--- src/rtl/mul_pkg.sv ---
// Shared constants for the Wishbone multiplier: register map, CTRL/STATUS bit
// positions, sequencer state encoding and the unmapped-read filler.
package mul_pkg;

    localparam logic [7:0] ADR_MP     = 8'h00;
    localparam logic [7:0] ADR_MC     = 8'h04;
    localparam logic [7:0] ADR_CTRL   = 8'h08;
    localparam logic [7:0] ADR_STATUS = 8'h0C;
    localparam logic [7:0] ADR_P_LO   = 8'h10;
    localparam logic [7:0] ADR_P_HI   = 8'h14;

    localparam int CTRL_START = 0;
    localparam int CTRL_SGN   = 1;
    localparam int CTRL_IE    = 2;

    localparam int ST_BUSY = 0;
    localparam int ST_DONE = 1;
    localparam int ST_ERR  = 2;

    localparam logic [31:0] FILLER = 32'hDEAD_BEEF;

    typedef enum logic [1:0] {
        IDLE = 2'd0,
        CALC = 2'd1,
        FIX  = 2'd2
    } mul_state_e;

    function automatic logic [31:0] byte_merge(input logic [31:0] old_v,
                                               input logic [31:0] new_v,
                                               input logic [3:0]  sel);
        logic [31:0] res;
        for (int i = 0; i < 4; i++)
            res[8*i +: 8] = sel[i] ? new_v[8*i +: 8] : old_v[8*i +: 8];
        return res;
    endfunction

endpackage

--- src/rtl/user_proj_mul_wide_seq.sv ---
// Sign-magnitude shift-add multiplier: latches |a| and |b|, accumulates one
// multiplier bit per cycle MSB first, then applies the sign in a FIX cycle.
module mul_seq
    import mul_pkg::*;
#(
    parameter int WIDTH = 32
) (
    input  logic                 wb_clk_i,
    input  logic                 wb_rst_i,
    input  logic                 start,
    input  logic                 sgn,
    input  logic [WIDTH-1:0]     a,
    input  logic [WIDTH-1:0]     b,
    output logic                 busy,
    output logic                 done_pulse,
    output logic [2*WIDTH-1:0]   p
);

    localparam int CNT_W = $clog2(WIDTH);

    mul_state_e         state;
    logic [WIDTH-1:0]   mpl;
    logic [WIDTH-1:0]   mcd;
    logic [2*WIDTH-1:0] acc;
    logic [CNT_W-1:0]   cnt;
    logic               neg;

    // -2^(WIDTH-1) wraps back onto itself, which read unsigned is its magnitude.
    function automatic logic [WIDTH-1:0] mag(input logic [WIDTH-1:0] x, input logic s);
        return (s && x[WIDTH-1]) ? (~x) + WIDTH'(1) : x;
    endfunction

    // NOTE: state uses non-blocking assignments so every branch reads the
    // pre-edge values of acc/cnt regardless of statement order.
    always_ff @(posedge wb_clk_i or posedge wb_rst_i) begin
        if (wb_rst_i) begin
            state <= IDLE;
            mpl   <= '0;
            mcd   <= '0;
            acc   <= '0;
            cnt   <= '0;
            neg   <= 1'b0;
        end else begin
            case (state)
                IDLE: if (start) begin
                    state <= CALC;
                    mpl   <= mag(a, sgn);
                    mcd   <= mag(b, sgn);
                    neg   <= sgn & (a[WIDTH-1] ^ b[WIDTH-1]);
                    acc   <= '0;
                    cnt   <= CNT_W'(WIDTH - 1);
                end
                CALC: begin
                    acc <= {acc[2*WIDTH-2:0], 1'b0}
                         + {{WIDTH{1'b0}}, (mpl[cnt] ? mcd : {WIDTH{1'b0}})};
                    if (cnt == '0) state <= FIX;
                    else           cnt   <= cnt - 1'b1;
                end
                FIX:     state <= IDLE;
                default: state <= IDLE;
            endcase
        end
    end

    assign busy       = (state != IDLE);
    assign done_pulse = (state == FIX);
    assign p          = neg ? (~acc) + (2*WIDTH)'(1) : acc;

endmodule

--- src/rtl/user_proj_mul_wide.sv ---
// Wishbone slave front end of the multiplier: register file, START/ERR/DONE
// bookkeeping, 64-bit product register and the completion interrupt.
module user_proj_mul_wide
    import mul_pkg::*;
#(
    parameter int WIDTH = 32
) (
`ifdef USE_POWER_PINS
    inout  wire          vccd1,
    inout  wire          vssd1,
`endif
    input  logic         wb_clk_i,
    input  logic         wb_rst_i,
    input  logic         wbs_stb_i,
    input  logic         wbs_cyc_i,
    input  logic         wbs_we_i,
    input  logic [3:0]   wbs_sel_i,
    input  logic [31:0]  wbs_adr_i,
    input  logic [31:0]  wbs_dat_i,
    output logic         wbs_ack_o,
    output logic [31:0]  wbs_dat_o,
    output logic [2:0]   irq
);

    logic [WIDTH-1:0]   mp;
    logic [WIDTH-1:0]   mc;
    logic               ctrl_sgn;
    logic               ctrl_ie;
    logic               st_done;
    logic               st_err;
    logic               op_sgn;
    logic [63:0]        p_reg;
    logic               irq_done;

    logic               busy;
    logic               done_pulse;
    logic [2*WIDTH-1:0] p;
    logic [63:0]        p_ext;
    logic [31:0]        rdata;

    logic [7:0] adr;
    logic       bus_sel, wr_req, ctrl_wr, status_wr, start_req, start_go;
    logic       unused_adr;

    assign adr        = wbs_adr_i[7:0];
    assign unused_adr = &{1'b0, wbs_adr_i[31:8]};

    assign bus_sel   = wbs_stb_i & wbs_cyc_i & ~wbs_ack_o;
    assign wr_req    = bus_sel & wbs_we_i;
    assign ctrl_wr   = wr_req & (adr == ADR_CTRL)   & wbs_sel_i[0];
    assign status_wr = wr_req & (adr == ADR_STATUS) & wbs_sel_i[0];
    assign start_req = ctrl_wr & wbs_dat_i[CTRL_START];
    assign start_go  = start_req & ~busy;

    mul_seq #(.WIDTH(WIDTH)) u_seq (
        .wb_clk_i   (wb_clk_i),
        .wb_rst_i   (wb_rst_i),
        .start      (start_go),
        .sgn        (wbs_dat_i[CTRL_SGN]),
        .a          (mp),
        .b          (mc),
        .busy       (busy),
        .done_pulse (done_pulse),
        .p          (p)
    );

    always_comb begin
        if (op_sgn) p_ext = 64'($signed(p));
        else        p_ext = 64'(p);
    end

    // NOTE: default assigned first so every path drives rdata; no latch.
    always_comb begin
        rdata = FILLER;
        case (adr)
            ADR_MP:   rdata = 32'(mp);
            ADR_MC:   rdata = 32'(mc);
            ADR_CTRL: begin
                rdata = '0;
                rdata[CTRL_SGN] = ctrl_sgn;
                rdata[CTRL_IE]  = ctrl_ie;
            end
            ADR_STATUS: begin
                rdata = '0;
                rdata[ST_BUSY] = busy;
                rdata[ST_DONE] = st_done;
                rdata[ST_ERR]  = st_err;
            end
            ADR_P_LO: rdata = p_reg[31:0];
            ADR_P_HI: rdata = p_reg[63:32];
            default:  rdata = FILLER;
        endcase
    end

    always_ff @(posedge wb_clk_i or posedge wb_rst_i) begin
        if (wb_rst_i) begin
            wbs_ack_o <= 1'b0;
            wbs_dat_o <= '0;
            mp        <= '0;
            mc        <= '0;
            ctrl_sgn  <= 1'b0;
            ctrl_ie   <= 1'b0;
            st_done   <= 1'b0;
            st_err    <= 1'b0;
            op_sgn    <= 1'b0;
            p_reg     <= '0;
            irq_done  <= 1'b0;
        end else begin
            wbs_ack_o <= bus_sel;
            if (bus_sel && !wbs_we_i) wbs_dat_o <= rdata;

            if (wr_req && adr == ADR_MP)
                mp <= WIDTH'(byte_merge(32'(mp), wbs_dat_i, wbs_sel_i));
            if (wr_req && adr == ADR_MC)
                mc <= WIDTH'(byte_merge(32'(mc), wbs_dat_i, wbs_sel_i));

            if (ctrl_wr) begin
                ctrl_sgn <= wbs_dat_i[CTRL_SGN];
                ctrl_ie  <= wbs_dat_i[CTRL_IE];
            end
            if (start_go) op_sgn <= wbs_dat_i[CTRL_SGN];

            if (start_req && busy)
                st_err <= 1'b1;
            else if (status_wr && wbs_dat_i[ST_ERR])
                st_err <= 1'b0;

            // Completion beats a same-cycle write-1-to-clear of DONE.
            if (done_pulse) begin
                st_done <= 1'b1;
                p_reg   <= p_ext;
            end else if (start_go || (status_wr && wbs_dat_i[ST_DONE])) begin
                st_done <= 1'b0;
            end

            irq_done <= st_done & ctrl_ie;
        end
    end

    assign irq = {2'b00, irq_done};

endmodule

--- config.mk ---
export PLATFORM = ihp-sg13g2
export DESIGN_NAME = user_proj_mul_wide
export DESIGN_NICKNAME = d
export VERILOG_FILES = /design/src/rtl/mul_pkg.sv /design/src/rtl/user_proj_mul_wide_seq.sv /design/src/rtl/user_proj_mul_wide.sv
export SDC_FILE = /design/constraint.sdc
export NUM_CORES = 1
export LEC_CHECK = 0
export BUFFER_PORTS_ARGS = -buffer_cell sg13g2_buf_2
export CAP_MARGIN = 15
export CORE_UTILIZATION = 45
export CTS_CLUSTER_SIZE = 7
export DETAILED_ROUTE_END_ITERATION = 10
export GPL_TIMING_DRIVEN = 0
export PLACE_DENSITY = 0.64
export SYNTH_ARGS = -nofsm -noshare
export SYNTH_HDL_FRONTEND = slang
export SYNTH_SLANG_ARGS = --single-unit
--- constraint.sdc ---
create_clock -name wb_clk_i -period 6.76 [get_ports wb_clk_i]
set_input_delay 0.338 -clock wb_clk_i [delete_from_list [all_inputs] [get_ports wb_clk_i]]
set_output_delay 0.338 -clock wb_clk_i [all_outputs]
set_load 0.05 [all_outputs]
Word level (Yosys, flattened, before mapping)
Cells that the tools add are included.

storage, ports and cells
  bits in registers = 302
  logic and storage cells = 103
  output and inout port bits = 36
  input port bits = 73

operators by class
  reductions and logical operators = 29
  equal/unequal tests = 10
  order comparisons = 1
  add/subtract/negate cells = 5
  bitwise logic cells = 17
  multiplexer cells = 19

operators with widths
  operator                 number
  $pmux W32 S6             1
  $mux W64                 2
  $pmux W64 S2             1
  $mux W32                 3
  $add A32 B1 Y32 const B  2
  $add A64 B1 Y64 const B  1
  $add A64 B32 Y64         1
  $not A32 Y32             2
  $not A64 Y64             1
  $reduce_and A2 Y1        11
  $eq A8 B4 Y1 const B     2
  $eq A8 B5 Y1 const B     2
  $and A1 B1 Y1            11
  $mux W5                  2
  $pmux W5 S2              1
  $eq A8 B3 Y1 const B     1
  $logic_and A1 B1 Y1      8
  $logic_not A8 Y1         1
  $reduce_bool A2 Y1       4
  $lt A5 B6 Y1 const B     1
  $bmux W1 S5              1
  $logic_not A5 Y1         1
  $mux W1                  5
  $sub A5 B1 Y5 const B    1
  12 further kinds         15

Depth between registers and ports, before layout
Gate-level depths: netlist (run 1).

  depth after elaboration = 10
  mapped depth = 22
  depth with buffers taken out = 14

Cells and area by module
A second synthesis (run 1) with hierarchy kept.

unflattened totals
  cell total of the unflattened synthesis = 2090
  area total of the unflattened synthesis = 33460.2 sq um

by module, submodules not included
  module              cells each  times used  area each (sq um)  sequential area each (sq um)
  mul_seq             1539        1           20155.1            6662.5
  user_proj_mul_wide  551         1           13305.0            8132.1

Worst setup path before layout (run 1)
Ideal clock, no wire load.

  path kind = flip-flop to flip-flop
  start = reg u_seq.acc[0]
  end = reg p_reg[63]
  required time = 6.632 ns
  stages on the path, launching flop included = 21
  slack = 3.972 ns
  period minus slack after synthesis = 2.788 ns
  arrival time = 2.660 ns
  library setup time = 0.128 ns
  buffers on the path = 6
  cells stage by stage = dfrbpq_1 -> buf_8 -> nor4_2 -> and4_1 -> buf_4 -> nand4_1 -> or4_1 -> nor4_2 -> and4_1 -> buf_8 -> nand4_1 -> buf_4 -> or3_1 -> or2_1 -> buf_8 -> or4_1 -> buf_4 -> nor4_2 -> a21oi_1 -> xnor2_1 -> o21ai_1

on the way
  longest elaborated chain between the ends = 3

ends and longest elaborated chain
  what                    line                          RTL
  start, declared         user_proj_mul_wide_seq.sv:24  logic [2*WIDTH-1:0] acc;
  start signal, assigned  user_proj_mul_wide_seq.sv:54  acc <= {acc[2*WIDTH-2:0], 1'b0}
  $not A64 Y64            user_proj_mul_wide_seq.sv:67  assign p = neg ? (~acc) + (2*WIDTH)'(1) : acc;
  $add A64 B1 Y64         user_proj_mul_wide_seq.sv:67
  $mux W64                user_proj_mul_wide_seq.sv:67
  end signal, assigned    user_proj_mul_wide.sv:131     p_reg <= p_ext;
  end, declared           user_proj_mul_wide.sv:32      logic [63:0] p_reg;

Every way passes these cells.
A chain may end at the register's enable or synchronous reset.

Worst setup path after layout (run 1)
  start = reg u_seq.cnt[2]
  end = reg u_seq.acc[54]

on the way
  longest elaborated chain between the ends = 5

ends and longest elaborated chain
  what                           line                          RTL
  start, declared                user_proj_mul_wide_seq.sv:25  logic [CNT_W-1:0] cnt;
  start signal, assigned         user_proj_mul_wide_seq.sv:51  cnt <= CNT_W'(WIDTH - 1);
  start signal, assigned         user_proj_mul_wide_seq.sv:57  else cnt <= cnt - 1'b1;
  $bmux W1 S5                    user_proj_mul_wide_seq.sv:55  + {{WIDTH{1'b0}}, (mpl[cnt] ? mcd : {WIDTH{1'b0}})};
  $mux W1 (not written as such)  user_proj_mul_wide_seq.sv:55
  $mux W32                       user_proj_mul_wide_seq.sv:55
  $add A64 B32 Y64               user_proj_mul_wide_seq.sv:55
  $pmux W64 S2                   user_proj_mul_wide_seq.sv:44  case (state)

Every way passes these cells. The select of a mux whose other input is x is not followed.

==> metrics, run 1 <==
outcome finished, final reports clean; crit path capture type flop; Fill cells 4299; Slew HR 82.49%; aggregate routed wire length 89290 um; final hold vios 0; setup bufs post-CTS 0; CTS tree done; FF+latch area 14790 um^2; worst hold path depth 2; clock root buffer buf_8; CTS Buffer Depth 3; terminus of the critical flop-to-flop path u_seq.acc[54]; Yosys reg bits 302; Worst IR Drop VDD 0.003427 V; Ys Warns 1; CTS resizes 0; Post-Synthesis Cell Area between 30000 and 40000 um^2; Fmax approximately 220 MHz; Avg Cell Area, Syn 14.77 um^2; Routed WL per cell 33.68 um; worst skew pair latency about 0.33 ns; final setup vio count 0; Ports around 110; site row count 72; layout cell share with drive strength beyond 1 6.941%; die width 311.8 um; drt initial violations roughly 1300; post-layout min period 4.626 ns; Initial Utilization 45.83%; clk_skew 0.01375 ns; max-cap viol count 0; largest net degree at the start of global routing 9; via-per-instance ratio 6.668; CP max FO 8; crit path launch u_seq.cnt[2]; Hold Path End mp[16]; PortBufs 78; DRT Metal2 WL around 43000 um; Seq/Total Area, Yosys 42.91%; reg2reg path depth 25; Cell variety after synth 35; DP Wirelength 71980 um; area of the multi-input gates 16710 um^2; Leakage 2482 nW; Core ar. approximately 75000 um^2; setup TNS 0 ns; most frequent cells in the layout 452 x buf_1, 318 x o21ai_1, 302 x dfrbpq_1; gpl congestion ~0.52; Post-DRT Antenna Nets 0; Critical Path Source Type flop; final core utilization approximately 52%; TritonRoute pass-1 iters 5; cell area power density approximately 110 nW/um^2; Slew @ Worst Pin 0.4390 ns; GRT overflow 0; Worst EP required slightly below 7 ns; Die Area 97230 um^2; Metal4 wire len 5100 um; global-route wire length before repair around 130000 um; Tapcells 0; Hold Crit Class input port to flop; antenna fix cells 0; via count ~18000; period utilization between 60% and 70%; commonest non-fill, non-tap cell in the layout buf_1; Total GRT Usage 11.73%; critical path data arrival time 4.83 ns; Layout Area Growth over Synthesis 12.92%; total CTS buffers 53; pins over their fanout limit 0; max-slew violation count 0; clock-pin slew on the worst setup and hold paths 0.03 ns; Die Height 311.8 um; nets 2720; hold buffer count at cts 0; RSZ-0062 raised after global routing no; Metal3 wire length about 40000 um; worst r2r src u_seq.cnt[2]; min-delay src wbs_dat_i[16]; TritonCTS Sinks ~300; initial antenna violation count 0; post-synthesis cell count between 2000 and 2500; Crit Path Class flop to flop; reg2reg setup slack 2.13 ns; htree depth 3; number of global-route vias before repair about 17000; Residual DRC 0
==> cell type report <==
class,count,share of cell area [%]
plain buffers,312,6.314
inverters,95,1.328
clock buffers,58,6.253
clock inverters,1,0.01398
flip-flops and latches,302,38.00
repair buffers,257,5.154
multi-input cells,1624,42.90
tie cells,2,0.03728
==> cells by family after synthesis <==
kind of cell	share of synthesized area (%)
flops	42.91
simple gates	19.12
compound gates	14.93
xor+xnor	8.756
mux	5.636
buf+inv	8.630
other cells	0.02105
==> power breakdown <==
| part | internal [mW] | switching, mW | total, mW |
|---|---|---|---|
| logic | 0.0417 | 0.101 | 0.143 |
| clock network | 1.14 | 0.584 | 1.73 |
| registers | 2.41 | 0.00581 | 2.41 |
| total | 3.59 | 0.690 | 4.29 |
==> worst max path at each step <==
stage	to	slack [ns]	cells past startpoint
after floorplan	ctrl_ie	1.12	1
after global placement	u_seq.acc[25]	-1.07	2
after detailed placement	u_seq.acc[54]	2.20	25
after CTS	u_seq.acc[54]	2.16	25
after global routing	u_seq.acc[54]	1.80	25
final	u_seq.acc[54]	2.13	25
==> stage by stage <==
step / instance area (um^2) / std cells / worst slack [ns] / power (mW) / hold WS [ns]
after floorplan: 34490 / 2335 / 1.121 / 2.548 / 0.2621
after global placement: 35200 / 2413 / -1.066 / 2.609 / 0.2720
after detailed placement: 36500 / 2592 / 2.198 / 2.573 / 0.2772
after CTS: 38940 / 2651 / 2.159 / 4.282 / 0.1725
after global routing: 38940 / 2651 / 1.799 / 4.359 / 0.1632
final: 38940 / 2651 / 2.134 / 4.286 / 0.2059
==> Yosys cell counts <==
master / number / share of area [%]
nand2_1: 298 / 6.3
buf_8: 4 / 0.27
nand3_1: 38 / 1.0
a21o_1: 23 / 0.85
buf_2: 23 / 0.61
nor3_2: 1 / 0.047
a22oi_1: 81 / 2.5
a221oi_1: 19 / 0.80
nor2b_2: 1 / 0.037
xnor2_1: 110 / 4.6
and2_1: 35 / 0.92
nand2b_2: 1 / 0.042
o21ai_1: 318 / 8.4
nor2b_1: 28 / 0.74
tielo: 1 / 0.021
mux2_1: 105 / 5.5
mux4_1: 1 / 0.11
nand4_1: 29 / 0.92
dfrbpq_1: 302 / 43
a21oi_1: 90 / 2.4
buf_4: 12 / 0.51
nor2_1: 183 / 3.9
and3_1: 13 / 0.48
nand2b_1: 19 / 0.50
nor4_1: 19 / 0.60
nor3_1: 37 / 0.97
nand3b_1: 13 / 0.48
inv_1: 95 / 1.5
or4_1: 12 / 0.51
nor4_2: 6 / 0.38
xor2_1: 98 / 4.1
and4_1: 6 / 0.25
or2_1: 33 / 0.87
or3_1: 7 / 0.26
buf_1: 273 / 5.7
==> critical path: stages (launching register included) <==
cell	delay, ns
dfrbpq_1	0.17
buf_4	0.09
buf_1	0.23
buf_4	0.19
buf_1	0.26
mux2_1	0.19
nor2_1	0.05
nor4_1	0.22
or4_1	0.20
buf_2	0.18
buf_4	0.14
buf_1	0.21
buf_2	0.16
buf_1	0.19
buf_1	0.22
buf_1	0.30
nand3_1	0.15
a221oi_1	0.21
nand2_1	0.09
o21ai_1	0.17
buf_2	0.19
buf_4	0.13
buf_1	0.17
nand4_1	0.17
xor2_1	0.13
o21ai_1	0.09
==> per-layer routing <==
metal   GRT usage (%)  vias to the layer above  part of all wire (%)
Metal3          19.09                      669                    45
Metal1              -                     8623                     -
Metal4         0.6488                       12                   5.7
Metal5        0.07018                        -                  0.23
Metal2          28.00                     8372                    49
Note: power is estimated with default switching activity, not from simulation.
==> inputs of run 2 (changes only) <==
Settings changed: PLACE_DENSITY 0.64 to 0.66.
Clock period 6.76 ns to 3.8 ns, I/O delays scaled along.
==> run 2 against run 1 <==
Largest power group unchanged; highest routed layer unchanged; clock-buffer cell count is the same; clock power up 78%; flip-flop and latch count stayed put; cell count grew 0.15%; utilization is 0.23 points higher; register-to-register slack worse by 2.0 ns; cell area increased by 0.44%; fmax increased by 28%; hold slack worse by 0.14 ns; non-clock buffer count rose by 4.
==> metrics, run 2 (same netlist as run 1, synthesis figures left out) <==
dpl ws -0.7307 ns; max layer used Metal5; DP Wirelength 71450 um; Initial Utilization 45.83%; Slew HR 84.70%; Total GRT Usage 11.62%; Residual DRC 0; max-slew violation count 0; CP max FO 8; Slew @ Worst Pin 0.3835 ns; TritonCTS Sinks roughly 300; Fmax about 280 MHz; Ports 109; total CTS buffers between 50 and 60; Layout Cells excl Fill 2655; aggregate routed wire length 89040 um; Tapcells 0; max-cap viol count 0; Fill cells 4242; final setup vio count 0; number of global-route vias before repair 17180; outcome finished, final reports clean; fin area 39110 um^2; Worst IR Drop VDD 0.005089 V; final hold vios 0; hold buffer count at cts 0; area of the multi-input gates 16770 um^2; layout cell share with drive strength beyond 1 under 10%; Metal3 wire length 40660 um; FF+latch area 14790 um^2; clock root buffer buf_8; initial antenna violation count 0; htree depth 3; period utilization a little over nine tenths; Post-DRT Antenna Nets 0; cell area power density just under 200 nW/um^2; PortBufs 78; crit path capture type flop; largest net degree at the start of global routing 9; gpl congestion 0.5084; Layout Area Growth over Synthesis 13.41%; Die Height 311.8 um; via-per-instance ratio 6.721; dpl cells approximately 2600; CTS Buffer Depth 3; Worst EP required 4.00 ns; worst skew pair latency 0.33 ns; Critical Path Source Type flop; die width 311.8 um; pins over their fanout limit 0; drt initial violations around 1300; Core ar. 75250 um^2; most frequent cells in the layout 444 x buf_1, 318 x o21ai_1, 302 x dfrbpq_1; Routed WL per cell 33.54 um; overall power 7.625 mW; global-route wire length before repair 130000 um; clock-pin slew on the worst setup and hold paths 0.03 ns; critical path data arrival time 3.82 ns; Hold Crit Class input port to flop; GRT overflow 0; Die Area about 97000 um^2; TritonRoute pass-1 iters 5; nets 2724; site row count 72; commonest non-fill, non-tap cell in the layout buf_1; CTS tree done; via count between 15000 and 20000; Metal4 wire len 5004 um; antenna fix cells 0; clk_skew 0.01377 ns; Crit Path Class flop to flop; final setup slack of the worst path approximately 0.18 ns; DRT Metal2 WL ~43000 um; placed cell areas about 36000 um^2; Leakage about 2500 nW; post-layout min period 3.618 ns
## run 2: cell count changes in the layout (fill, tap and decap cells not counted), moves of 2 or more
cell | previous run | this run
buf_8 | 13 | 15
buf_4 | 12 | 17
nor4_1 | 19 | 14
buf_2 | 101 | 106
nor4_2 | 6 | 11
buf_1 | 452 | 444
## run 2: routing by layer
metal,global-route usage (%),vias to the layer above
Metal5,0,-
Metal4,0.3875,19
Metal3,19.24,731
Metal2,27.66,8467
Metal1,-,8628
## run 2: area by class of cell
type                            instances  share of cell area (%)
Multi-Input combinational cell       1624                   42.87
Sequential cell                       302                   37.83
Buffer                                312                   6.379
Clock buffer                           58                   6.226
Timing Repair Buffer                  261                   5.312
Inverter                               95                   1.327
Tie cell                                2                 0.03712
Clock inverter                          1                 0.01392
## run 2: worst paths after layout
kind / startpoint / endpoint / slack (ns) / cells after the start
setup / recovery: u_seq.cnt[2] / u_seq.acc[54] / 0.18 / 24
hold / removal: wbs_dat_i[3] / mc[3] / 0.07 / 2
setup reg to reg: u_seq.cnt[2] / u_seq.acc[54] / 0.18 / 24
hold reg to reg: u_seq.mpl[5] / u_seq.mpl[5] / 0.28 / 2
max in group asynchronous: wb_rst_i / u_seq.mcd[1] / 2.60 / 6
min in group asynchronous: wb_rst_i / u_seq.mcd[20] / 0.30 / 3
## run 2: worst max-delay path: stages, from the launching register on
cell      delay, ns
dfrbpq_1       0.17
buf_4          0.09
buf_4          0.13
buf_4          0.12
buf_4          0.14
mux2_1         0.18
nor3_1         0.12
nor4_2         0.09
nor4_2         0.32
buf_8          0.16
o21ai_1        0.07
a221oi_1       0.21
o21ai_1        0.11
buf_2          0.12
nor3_2         0.14
o21ai_1        0.10
buf_1          0.12
a21o_1         0.16
o21ai_1        0.19
buf_4          0.17
buf_4          0.10
buf_2          0.13
nand4_1        0.14
xor2_1         0.13
o21ai_1        0.08
## run 2: stage by stage
step,utilization (%),setup TNS (ns),hold WS (ns)
after detailed placement,48.50,-20.92,0.2757
after global placement,46.78,-69.81,0.2715
final,51.97,0,0.06542
after CTS,51.84,0,0.02198
after global routing,51.97,-0.01388,0.01519
after floorplan,-,0,0.2621
## run 2: where the power goes
group	switching (mW)	internal, mW
Sequential	0.0111	4.28
Clock	1.04	2.04
Combinational	0.180	0.0746
## run 2: what timing repair did
action                     CTS  global route
setup endpoints to repair   46            39
resized for setup           13            12
gates cloned                 0             0
setup buffers                1             3
pin swaps                    2             5
==> inputs of run 3 (changes only) <==
Settings changed: CORE_UTILIZATION 45 to 50, GPL_TIMING_DRIVEN 0 to not set, PLACE_DENSITY 0.66 to 0.73.
==> run 3 against run 2 <==
Die area shrank 8.9%; via count shrank 8.4%; clock power is essentially flat; register-to-register slack gained 0.02 ns; first-iteration DRC count shrank 4.3%; global-route usage shrank 1.2 points; flip-flop and latch count is the same; critical path type unchanged; clock skew is essentially flat; critical path depth shrank 6; sequential power is essentially flat; utilization grew 1.9 points.
==> metrics, run 3 (same netlist as run 1, synthesis figures left out) <==
max-cap viol count 0; number of global-route vias before repair 15750; worst skew pair latency 0.33 ns; Initial Utilization between 50% and 60%; hold buffer count at cts 0; clock root buffer buf_8; outcome finished, final reports clean; Post-DRT Antenna Nets 0; hold slack 0.05273 ns; setup bufs post-CTS 0; htree depth 3; TritonCTS Sinks 302; Routed WL per cell 30.48 um; GRT overflow 0; Metal3 wire length 31100 um; worst-path cell chain buf_1 -> mux2_1 -> nor3_1 -> nor4_1 -> nor4_1 -> buf_2 -> buf_1 -> or2_1 -> a221oi_1 -> o21ai_1 -> nor3_1 -> o21ai_1 -> a21oi_1 -> a22oi_1 -> buf_1 -> nand3b_1 -> xor2_1 -> o21ai_1; Ports 109; commonest non-fill, non-tap cell in the layout o21ai_1; Critical Path Source Type flop; RSZ-0062 raised after global routing no; final setup vio count 0; global-route wire length before repair 110200 um; Leakage approximately 2200 nW; Fmax 278.0 MHz; DP Wirelength 57150 um; reg2reg setup slack roughly 0.2 ns; nets around 2500; Die Height slightly below 300 um; clock-pin slew on the worst setup and hold paths 0.03 ns; Total GRT Usage a little over a tenth; antenna fix cells 0; crit path launch u_seq.cnt[2]; CTS tree done; layout cell share with drive strength beyond 1 6.342%; gpl congestion 0.5235; Worst path max stage delay 0.35 ns; drt initial violations 1235; Slew @ Worst Pin 0.7999 ns; CTS Buffer Depth 3; Die Area just under 90000 um^2; PortBufs 82; Logic pwr share 3.0%; cell area power density 205.8 nW/um^2; TritonRoute pass-1 iters 5; critical path data arrival time 3.80 ns; post-layout min period 3.597 ns; total CTS buffers 53; Tapcells 0; CTS resizes 0; Sw Ratio 15.65%; period utilization 94.66%; reg2reg path depth 18; Worst IR Drop VDD around 0.0074 V; crit path capture type flop; Core ar. 68360 um^2; die width 297.6 um; Residual DRC 0; internal power 6.386 mW; worst r2r src u_seq.cnt[2]; worst hold path depth 2; site row count 69; register share of total power a little under three fifths; via count 16350; Layout Area Growth over Synthesis 6.703%; end point of the critical path u_seq.acc[35]; Metal4 wire len 4096 um; via-per-instance ratio 6.868; largest net degree at the start of global routing 9; CP max FO 8; Crit Path Class flop to flop; clk_skew 0.01381 ns; DRT Metal2 WL between 30000 and 40000 um; initial antenna violation count 0; pins over their fanout limit 0; Worst EP required 4.00 ns; P_sw 1.186 mW; setup TNS 0 ns; max-slew violation count 0; terminus of the critical flop-to-flop path u_seq.acc[35]; aggregate routed wire length approximately 73000 um; final hold vios 0; most frequent cells in the layout 318 x o21ai_1, 302 x dfrbpq_1, 298 x nand2_1; Hold Crit Class input port to flop; CP max-delay cell a22oi_1; clock share of power 40.2%; Slew HR 68.10%; final core utilization 53.83%
==> run 3: final cells by class <==
cell class	count	area, um^2
multi-input cells	1624	16710
tie cells	2	14.52
fillers	3741	31560
inverters	95	518.9
flip-flops and latches	302	14790
repair buffers	299	2321
clock buffers	58	2435
clock inverters	1	5.443
==> run 3: how the worst min path moves through the flow <==
stage                     slack [ns]          start       endpoint
after floorplan                 0.26   u_seq.mpl[9]   u_seq.mpl[9]
after global placement          0.27      p_reg[53]      p_reg[53]
after detailed placement        0.28  u_seq.mpl[15]  u_seq.mpl[15]
after CTS                      0.007      wbs_stb_i      wbs_ack_o
after global routing           0.007      wbs_stb_i      wbs_ack_o
final                           0.05      wbs_stb_i      wbs_ack_o
==> run 3: per-stage QoR <==
step	cell area [um^2]	setup WS (ns)	power, mW	cells
2_1_floorplan	34490	0.8296	4.497	2335
3_3_place_gp	34350	0.3787	4.552	2322
3_5_place_dp	34350	0.3258	4.558	2322
4_1_cts	36790	0.2849	7.572	2381
5_1_grt	36790	0.02310	7.710	2381
6_report	36790	0.2028	7.574	2381
==> run 3: metal layers <==
metal | GRT usage (%) | up-vias | share of wire (%)
Metal3 | 16.05 | 623 | 43
Metal2 | 26.47 | 7646 | 51
Metal4 | 0.2989 | 10 | 5.6
Metal1 | - | 8073 | -
Metal5 | 0 | - | 0.085
==> run 3: worst max-delay path, delay by kind of cell, from the launching register on <==
kind / cells / cell delay [ns]
simple gates: 6 / 0.87
xor+xnor: 1 / 0.12
flops: 1 / 0.22
buf+inv: 4 / 0.87
compound gates: 6 / 1.18
mux: 1 / 0.22
==> run 3: power by group through the flow <==
stage / Combinational [mW] / Sequential [mW] / Clock (mW)
global route: 0.248 / 4.30 / 3.16
CTS: 0.229 / 4.30 / 3.05
floorplan: 0.106 / 4.39 / 0
global placement: 0.222 / 4.33 / 0
detailed placement: 0.227 / 4.33 / 0
finish: 0.229 / 4.30 / 3.05
